===== src/rtl/seg_scan_ctrl.sv =====
// seg_scan_ctrl: 8-digit common-anode seven-segment scan controller
// with anti-ghost blanking and a two-port round-robin digit write arbiter.
module seg_scan_ctrl #(
   parameter int TICK_DIV  = 100000,
   parameter int BLANK_CYC = 100
) (
   input  logic       mclk94,
   input  logic       rstn94,
   input  logic       en94,
   input  logic [7:0] bmask94,
   input  logic       req_a94,
   input  logic [2:0] dig_a94,
   input  logic [3:0] val_a94,
   input  logic       req_b94,
   input  logic [2:0] dig_b94,
   input  logic [3:0] val_b94,
   output logic       ack_a94,
   output logic       ack_b94,
   output logic [7:0] an94,
   output logic [6:0] ssg94,
   output logic [2:0] idx94
);

   localparam int PW = $clog2(TICK_DIV);
   localparam logic [PW-1:0] PMAX = PW'(TICK_DIV - 1);
   localparam logic [PW-1:0] PBLK = PW'(BLANK_CYC);

   typedef enum logic {
      BLANK = 1'b0,
      SHOW  = 1'b1
   } phase_t;

   function automatic logic [6:0] seg_dec(input logic [3:0] v);
      logic [6:0] s;
      unique case (v)
         4'h0: s = 7'b0111111;
         4'h1: s = 7'b0000110;
         4'h2: s = 7'b1011011;
         4'h3: s = 7'b1001111;
         4'h4: s = 7'b1100110;
         4'h5: s = 7'b1101101;
         4'h6: s = 7'b1111101;
         4'h7: s = 7'b0000111;
         4'h8: s = 7'b1111111;
         4'h9: s = 7'b1101111;
         4'hA: s = 7'b1110111;
         4'hB: s = 7'b1111100;
         4'hC: s = 7'b1011000;
         4'hD: s = 7'b1011110;
         4'hE: s = 7'b1111001;
         4'hF: s = 7'b1110001;
      endcase
      return s;
   endfunction

   logic [1:0]    rsync;
   logic          rst_n;
   logic [PW-1:0] pcnt;
   logic [PW-1:0] pcnt_nx;
   logic [2:0]    idx;
   logic [2:0]    idx_nx;
   logic          wrap;
   phase_t        phase;
   phase_t        phase_nx;
   logic [3:0]    vfile [8];
   logic          rr;
   logic          el_a;
   logic          el_b;
   logic          gnt_a;
   logic          gnt_b;
   logic [2:0]    wr_dig;
   logic [3:0]    wr_val;
   logic [7:0]    an_nx;
   logic [6:0]    ssg_nx;

   // assert immediately, release two edges after rstn94 rises
   always_ff @(posedge mclk94 or negedge rstn94) begin
      if (!rstn94) rsync <= 2'b00;
      else         rsync <= {rsync[0], 1'b1};
   end

   assign rst_n = rsync[1];
   assign idx94 = idx;

   always_comb begin
      wrap    = (pcnt == PMAX);
      pcnt_nx = pcnt;
      idx_nx  = idx;
      if (en94) begin
         if (wrap) begin
            pcnt_nx = '0;
            idx_nx  = idx + 3'd1;
         end else begin
            pcnt_nx = pcnt + PW'(1);
         end
      end
   end

   always_ff @(posedge mclk94 or negedge rst_n) begin
      if (!rst_n) begin
         pcnt  <= '0;
         idx   <= 3'd0;
         phase <= BLANK;
      end else begin
         pcnt  <= pcnt_nx;
         idx   <= idx_nx;
         phase <= phase_nx;
      end
   end

   always_comb begin
      phase_nx = phase;
      if (en94) begin
         unique case (phase)
            BLANK: if (pcnt_nx == PBLK) phase_nx = SHOW;
            SHOW:  if (wrap)            phase_nx = BLANK;
         endcase
      end
   end

   // outputs are computed from the post-edge scan state
   always_comb begin
      an_nx  = 8'hFF;
      ssg_nx = 7'h7F;
      if (en94 && phase_nx == SHOW && !bmask94[idx_nx]) begin
         an_nx  = ~(8'd1 << idx_nx);
         ssg_nx = ~seg_dec(vfile[idx_nx]);
      end
   end

   // a requester is deaf during its own ack cycle
   always_comb begin
      el_a   = req_a94 & ~ack_a94;
      el_b   = req_b94 & ~ack_b94;
      gnt_a  = el_a & (~el_b | ~rr);
      gnt_b  = el_b & (~el_a | rr);
      wr_dig = gnt_a ? dig_a94 : dig_b94;
      wr_val = gnt_a ? val_a94 : val_b94;
   end

   always_ff @(posedge mclk94 or negedge rst_n) begin
      if (!rst_n) begin
         an94    <= 8'hFF;
         ssg94   <= 7'h7F;
         ack_a94 <= 1'b0;
         ack_b94 <= 1'b0;
      end else begin
         an94    <= an_nx;
         ssg94   <= ssg_nx;
         ack_a94 <= gnt_a;
         ack_b94 <= gnt_b;
      end
   end

   always_ff @(posedge mclk94 or negedge rst_n) begin
      if (!rst_n) begin
         for (int i = 0; i < 8; i++) vfile[i] <= 4'h0;
      end else if (gnt_a | gnt_b) begin
         vfile[wr_dig] <= wr_val;
      end
   end

   always_ff @(posedge mclk94 or negedge rst_n) begin
      if (!rst_n)     rr <= 1'b0;
      else if (gnt_a) rr <= 1'b1;
      else if (gnt_b) rr <= 1'b0;
   end

endmodule

===== config.mk =====
export PLATFORM = ihp-sg13g2
export DESIGN_NAME = seg_scan_ctrl
export DESIGN_NICKNAME = d
export VERILOG_FILES = /design/src/rtl/seg_scan_ctrl.sv
export SDC_FILE = /design/constraint.sdc
export NUM_CORES = 1
export LEC_CHECK = 0
export BUFFER_PORTS_ARGS = -buffer_cell sg13g2_buf_1
export CORE_ASPECT_RATIO = 0.7
export CORE_MARGIN = 25
export CORE_UTILIZATION = 45
export DETAILED_ROUTE_END_ITERATION = 6
export GPL_TIMING_DRIVEN = 0
export HOLD_SLACK_MARGIN = 0.12
export PLACE_DENSITY = 0.66
export SLEW_MARGIN = 15
export SYNTH_ARGS = -nofsm -noshare
export SYNTH_HDL_FRONTEND = slang
export SYNTH_SLANG_ARGS = --single-unit

===== constraint.sdc =====
create_clock -name mclk94 -period 5.2 [get_ports mclk94]
set_clock_uncertainty 0.1 [all_clocks]
set_input_delay 1.56 -clock mclk94 [delete_from_list [all_inputs] [get_ports mclk94]]
set_output_delay 1.56 -clock mclk94 [all_outputs]
set_load 0.005 [all_outputs]

==> impl_metrics.ini, run 1 <==
[power_and_ir_drop]
power_density_nw_per_um2 = 217
vdd_ir_drop_max_v = 0.00420
cell_leakage_power_nw = 527

[yosys]
synth_top_cell_area_share = 0.452
syn_area_um2 = 7920
synth.net_count = 506
ys_seq_elements = 73
seq_area_frac_synth = 0.452
syn_avg_cell_area_um2 = 16.5
synthesis.instances = 479
synth_top_cells_by_area = sg13g2_dfrbpq_1 (45%), sg13g2_mux2_1 (10%), sg13g2_nand2_1 (3.4%), sg13g2_nor2_1 (3.3%), sg13g2_a21oi_1 (2.9%)
yosys.cell_types.count = 40
yosys-top-cells-count = sg13g2_dfrbpq_1 (73), sg13g2_mux2_1 (44), sg13g2_nand2_1 (37), sg13g2_nor2_1 (36), sg13g2_inv_1 (33)
synth_top_cell_by_area = sg13g2_dfrbpq_1
post-synth-top-count-cell = sg13g2_dfrbpq_1
synth_ff_type = sg13g2_dfrbpq_1
yosys_warnings = 1

[floorplan]
die_y_um = 161
die_area_um2 = 33600
placeableCoreArea_um2 = 16700
placementRows = 28
die_w_um = 209
initial_utilization = 0.474
well_tap_count = 0
ios = 47

[sta]
max_fanout_violation_count = 1
rsz0062_at_grt = no
final-hold-violation-count = 0
setup_viol = 0
report.final.slew_viol_count = 0
tightest_slew_ns = 0.409
relative_slew_slack = 0.837
minimum_period_implied_by_the_final_worst_setup_slack_ns = 3.62
fin_crit_sh = 0.696
clock.fmax_mhz = 276
tns_ns = 0

[placed_design]
place.gp.congestion = 0.525
post-dp-hpwl_mm = 12.4
io_buffer_count = 45

[critical_path]
endpoint_kind = flop
setup.worst_path.class = in -> reg
crit_path_max_fanout = 8
setup.worst_path.start_class = input port
data_required_critical_path_ns = 5.25
worst_path_dominant_cell_family = buffers and inverters
ff2ff_setup_slack_ns = 2.69
crit_path_start = en94
critical_path.most_common_cell = sg13g2_buf_4
critical_path.max_stage_delay_ns = 0.23
reg2regPathDepth = 17
cp_cell_sequence = buf_2 > and3_1 > buf_4 > nand2_2 > buf_4 > buf_1 > nor3_1 > buf_2 > buf_1 > a21oi_1 > a221oi_1 > o21ai_1 > nand2b_1 > buf_4 > buf_4 > buf_1 > a221oi_1
r2r_startpoint = pcnt[0]$_DFF_PN0_
critical_path.reg2reg.endpoint = ssg94[1]$_DFF_PN1_
setup.worst_path.end = ssg94[1]$_DFF_PN1_
critical_path_depth = 17
timing.critical_path.arrival_ns = 3.67
critical-path-slowest-cell = sg13g2_a221oi_1
worstPathBufferInverterCount = 9

[clock_network]
tritoncts_clock_tree = built
htreeDepth = 4
tritoncts_num_sinks = 73
worstSkewPairLatency_ns = 0.31
cts_made_buffers = 17
ctsResizeCount = 0
cts.path.max_buffers = 2
cts.reportedPaths.clkPinSlew_ns = 0.03
clock-root-buffer = sg13g2_buf_8

[global_routing]
grt_start_max_net_pins = 17
antenna_found_initial = 0
globalRouteOverflowTotal = 0
grt_pass1_vias = 3899
grt_first_pass_wirelength_mm = 24.8
overall_fraction_of_global_route_tracks_in_use = 0.0641

[run_status]
failed_checks = fanout limit
status = complete, but fails checks

[finish]
postLayoutCoreUtil = 0.553
insertedDiodeCount = 0
post_route_cells_drive_above_1_share = 0.104
area_growth_syn_to_layout_pct = 16.8
final_nets = 598

[run]
number_of_max_cap_violations = 0

[routing]
antenna_left = 0
detailroute.wirelength.metal4_um = 464
route.detailed.wl_per_inst_um = 27.1
sum_of_routed_wire_segments_on_metal2_mm = 6.85
drtIter0Drc = 206
dr.pass1.iters = 4
wirelength_mm = 15.6
avgViaCountPerCell = 6.40
route.vias.total = 3687
detail_route.drc_violations = 0
wl_metal3_mm = 8.31

[hold_path]
worstHoldPathType = reg -> reg
## layer usage
metal	up-vias	GRT usage	share of wire
Metal1	1896	-	-
Metal2	1701	0.136	0.44
Metal3	90	0.122	0.53
Metal4	0	0.000130	0.030
Metal5	-	0	0
## stage by stage
stage | total power, mW | hold WS [ns] | setup WS, ns | std cells | area [um2]
after floorplan | 1.27 | 0.0836 | 1.97 | 479 | 7920
after global placement | 1.34 | 0.0860 | 1.65 | 524 | 8240
after detailed placement | 1.36 | 0.0867 | 1.27 | 551 | 8440
after CTS | 2.02 | 0.215 | 1.58 | 576 | 9240
after global routing | 2.09 | 0.231 | 1.38 | 576 | 9240
final | 2.01 | 0.213 | 1.58 | 576 | 9240
## flip-flops by register name (all words and copies together) (netlist names)
signal and cells:
ack_a94 1, ack_b94 1, an94 8, idx94 3
pcnt 17, phase 1, rr 1, rsync 2
ssg94 7, vfile 32
## worst min-delay path by stage
stage | startpoint | endpoint | slack (ns) | depth (start not counted)
after floorplan | rsync[0]$_DFF_PN0_ | rsync[1]$_DFF_PN0_ | 0.08 | 0
after global placement | rsync[0]$_DFF_PN0_ | rsync[1]$_DFF_PN0_ | 0.09 | 0
after detailed placement | rsync[0]$_DFF_PN0_ | rsync[1]$_DFF_PN0_ | 0.09 | 0
after CTS | vfile[7]$_DFFE_PN0P_ | vfile[7]$_DFFE_PN0P_ | 0.22 | 2
after global routing | vfile[3]$_DFFE_PN0P_ | vfile[3]$_DFFE_PN0P_ | 0.23 | 1
final | vfile[7]$_DFFE_PN0P_ | vfile[7]$_DFFE_PN0P_ | 0.21 | 2
## area by class of cell
class	count	area (um2)
plain buffers	39	484
repair buffers	73	539
clock inverters	7	38.1
fillers	911	7470
inverters	35	194
multi-input cells	331	3660
tie cells	1	7.26
flip-flops and latches	73	3580
clock buffers	17	749
## tightest hold or removal path, stage by stage (launching register included)
cell and delay [ns]:
sg13g2_dfrbpq_1 0.18, sg13g2_inv_1 0.05, sg13g2_a21oi_1 0.06
## cell usage in the layout (no fill, tap or decap), types with 9 or more instances in the layout
cell type,count
sg13g2_a21o_1,9
sg13g2_a21oi_1,25
sg13g2_and2_1,9
sg13g2_buf_1,87
sg13g2_buf_16,16
sg13g2_buf_4,13
sg13g2_dfrbpq_1,73
sg13g2_inv_1,40
sg13g2_mux2_1,44
sg13g2_nand2_1,37
sg13g2_nand2b_1,11
sg13g2_nand3_1,18
sg13g2_nand4_1,10
sg13g2_nor2_1,36
sg13g2_nor3_1,23
sg13g2_o21ai_1,23
sg13g2_or2_1,9
sg13g2_xnor2_1,15
## report_power, final
part           internal (mW)  total [mW]  switching, mW
sequential             0.962        1.04         0.0746
clock                  0.464       0.652          0.188
combinational          0.165       0.320          0.155
## what timing repair did
item                      CTS  global route
hold endpoints to repair    1             0
hold buffers                1             0
setup buffers               0             0
## cell families after synthesis
| group | Yosys count | synth area share |
|---|---|---|
| other cells | 1 | 0.000917 |
| buf+inv | 74 | 0.0857 |
| compound gates | 75 | 0.0987 |
| simple gates | 194 | 0.229 |
| mux | 44 | 0.101 |
| xor+xnor | 18 | 0.0330 |
| flops | 73 | 0.452 |
No activity file was read; power rests on OpenSTA's default activity.
==> run 2: changes to the inputs <==
PLACE_DENSITY = 0.68   (was 0.66)
clock period = 3 ns   (was 5.2 ns; I/O delays follow)
==> impl_metrics.ini, run 2 (synthesis results as in run 1) <==
[run_status]
status = complete, but fails checks
failed_checks = fanout limit

[floorplan]
die_y_um = 161
initial_utilization = 0.474
die_area_um2 = 33600
die_w_um = 209
placeableCoreArea_um2 = 16700
ios = 47
well_tap_count = 0
placementRows = 28

[global_routing]
top_usage_layer = Metal2
grt_pass1_vias = 3830
antenna_found_initial = 0
use_metal3 = 0.123
grt_use_metal4 = 0.000130
globalRouteOverflowTotal = 0
overall_fraction_of_global_route_tracks_in_use = 0.0658
grt_start_max_net_pins = 17
grt_first_pass_wirelength_mm = 25.2
use_metal2 = 0.141

[routing]
detail_route.drc_violations = 0
wirelength_mm = 16.0
dr.pass1.iters = 4
avgViaCountPerCell = 6.39
route.detailed.wl_per_inst_um = 27.7
route.vias.total = 3686
antenna_left = 0
drtIter0Drc = 276

[finish]
final.fill_count = 916
area_growth_syn_to_layout_pct = 17.0
footprint_of_the_multi_input_gates_um2 = 3660
final_nets = 599
largest_register_ff_count = 32
ff_latch_area_um2 = 3580
most_common_cell_after_layout_fill_and_taps_aside = sg13g2_buf_1
layout.cells.most_common_list = sg13g2_buf_1 (86), sg13g2_dfrbpq_1 (73), sg13g2_mux2_1 (44), sg13g2_inv_1 (40), sg13g2_nand2_1 (37)
postLayoutCoreUtil = 0.554
insertedDiodeCount = 0
regMostFlops = vfile
largestRegisters = vfile x32, pcnt x17, an94 x8
post_route_cells_drive_above_1_share = 0.107

[critical_path]
cp_cell_sequence = buf_2 > and3_1 > buf_4 > nand2_2 > or3_2 > buf_8 > buf_1 > buf_4 > a21oi_1 > o21ai_1 > a221oi_1 > o21ai_1 > nand2b_1 > buf_4 > buf_4 > buf_1 > nor3_1
critical_path.reg2reg.endpoint = an94[5]$_DFF_PN1_
data_required_critical_path_ns = 3.05
ff2ff_setup_slack_ns = 0.50
crit_path_start = en94
worstPathBufferInverterCount = 8
critical_path.max_stage_delay_ns = 0.20
critical_path.most_common_cell = sg13g2_buf_4
endpoint_kind = flop
setup.worst_path.start_class = input port
r2r_startpoint = pcnt[12]$_DFF_PN0_
timing.critical_path.arrival_ns = 2.88
critical-path-slowest-cell = sg13g2_or3_2
setup.worst_path.class = in -> reg
critical_path_depth = 17
worst_path_dominant_cell_family = buffers and inverters
setup.worst_path.end = an94[5]$_DFF_PN1_
reg2regPathDepth = 16
crit_path_max_fanout = 8

[sta]
fin_crit_sh = 0.941
clock.fmax_mhz = 354
max_fanout_violation_count = 1
minimum_period_implied_by_the_final_worst_setup_slack_ns = 2.82
setup_viol = 0
rsz0062_at_grt = no
final-hold-violation-count = 0
tightest_slew_ns = 0.386
report.final.slew_viol_count = 0
relative_slew_slack = 0.846
tns_ns = 0

[clock_network]
tritoncts_num_sinks = 73
cts.reportedPaths.clkPinSlew_ns = 0.03
clock-root-buffer = sg13g2_buf_8
worstSkewPairLatency_ns = 0.30
cts.path.max_buffers = 2
htreeDepth = 4
tritoncts_clock_tree = built
cts_made_buffers = 17

[power_and_ir_drop]
vdd_ir_drop_max_v = 0.0299
cell_leakage_power_nw = 524
power_density_nw_per_um2 = 378

[hold_path]
hold_path_startpoint = vfile[7]$_DFFE_PN0P_
worstHoldPathType = reg -> reg

[placed_design]
place.gp.congestion = 0.542
io_buffer_count = 45
post-dp-hpwl_mm = 12.5

[run]
number_of_max_cap_violations = 0
-- run 2: cell types whose count changed in the layout (fill, tap and decap cells not counted) --
cell	change
sg13g2_buf_1	-1
sg13g2_buf_2	+1
sg13g2_buf_4	+1
-- run 2: worst register-to-register path: stages, from the launching register on --
cell and delay [ns]:
sg13g2_dfrbpq_1 0.22, sg13g2_nor4_2 0.21, sg13g2_nand4_1 0.18, sg13g2_buf_4 0.12
sg13g2_or3_2 0.17, sg13g2_buf_8 0.08, sg13g2_buf_1 0.14, sg13g2_buf_4 0.12
sg13g2_a21oi_1 0.09, sg13g2_o21ai_1 0.07, sg13g2_a221oi_1 0.16, sg13g2_o21ai_1 0.14
sg13g2_nand2b_1 0.11, sg13g2_buf_4 0.09, sg13g2_buf_4 0.08, sg13g2_buf_1 0.14
sg13g2_nor3_1 0.13
-- run 2: layout make-up --
type                       count  area share
sequential                    73       0.386
inverter                      35      0.0210
buffer                        39      0.0523
clock buffer                  17      0.0809
multi-input combinational    331       0.395
timing repair buffer          74      0.0600
clock inverter                 7     0.00411
tie                            1    0.000784
-- run 2: stage by stage --
step / setup WS [ns] / cells / total power [mW] / cell area, um2 / hold slack [ns]
detailed placement: -0.198 / 551 / 2.36 / 8440 / 0.0880
global route: 0.00496 / 577 / 3.64 / 9260 / 0.222
floorplan: 0.434 / 479 / 2.20 / 7920 / 0.0836
global placement: 0.130 / 524 / 2.33 / 8240 / 0.0866
CTS: 0.101 / 576 / 3.51 / 9240 / 0.209
finish: 0.176 / 577 / 3.50 / 9260 / 0.207
-- run 2: what timing repair did --
action / 4_1_cts / 5_1_grt
hold buffers: 1 / 0
setup buffers: 0 / 1
endpoints found under the setup margin: 0 / 8
endpoints found under the hold margin: 1 / 0
resized for setup: 0 / 3
-- run 2: per-layer routing --
metal	vias up	routed length (um)
Metal5	-	62
Metal2	1683	6960
Metal1	1894	-
Metal3	103	8410
Metal4	6	545
-- run 2: worst min path at each step --
stage	endpoint	slack (ns)	cells past startpoint
floorplan	rsync[1]$_DFF_PN0_	0.08	0
global placement	rsync[1]$_DFF_PN0_	0.09	0
detailed placement	rsync[1]$_DFF_PN0_	0.09	0
CTS	pcnt[4]$_DFF_PN0_	0.21	1
global route	pcnt[4]$_DFF_PN0_	0.22	1
finish	vfile[7]$_DFFE_PN0P_	0.21	2
-- run 2: where the power goes --
part / internal (mW) / switching (mW) / total [mW]
combinational: 0.286 / 0.267 / 0.553
sequential: 1.67 / 0.132 / 1.80
clock: 0.804 / 0.340 / 1.14
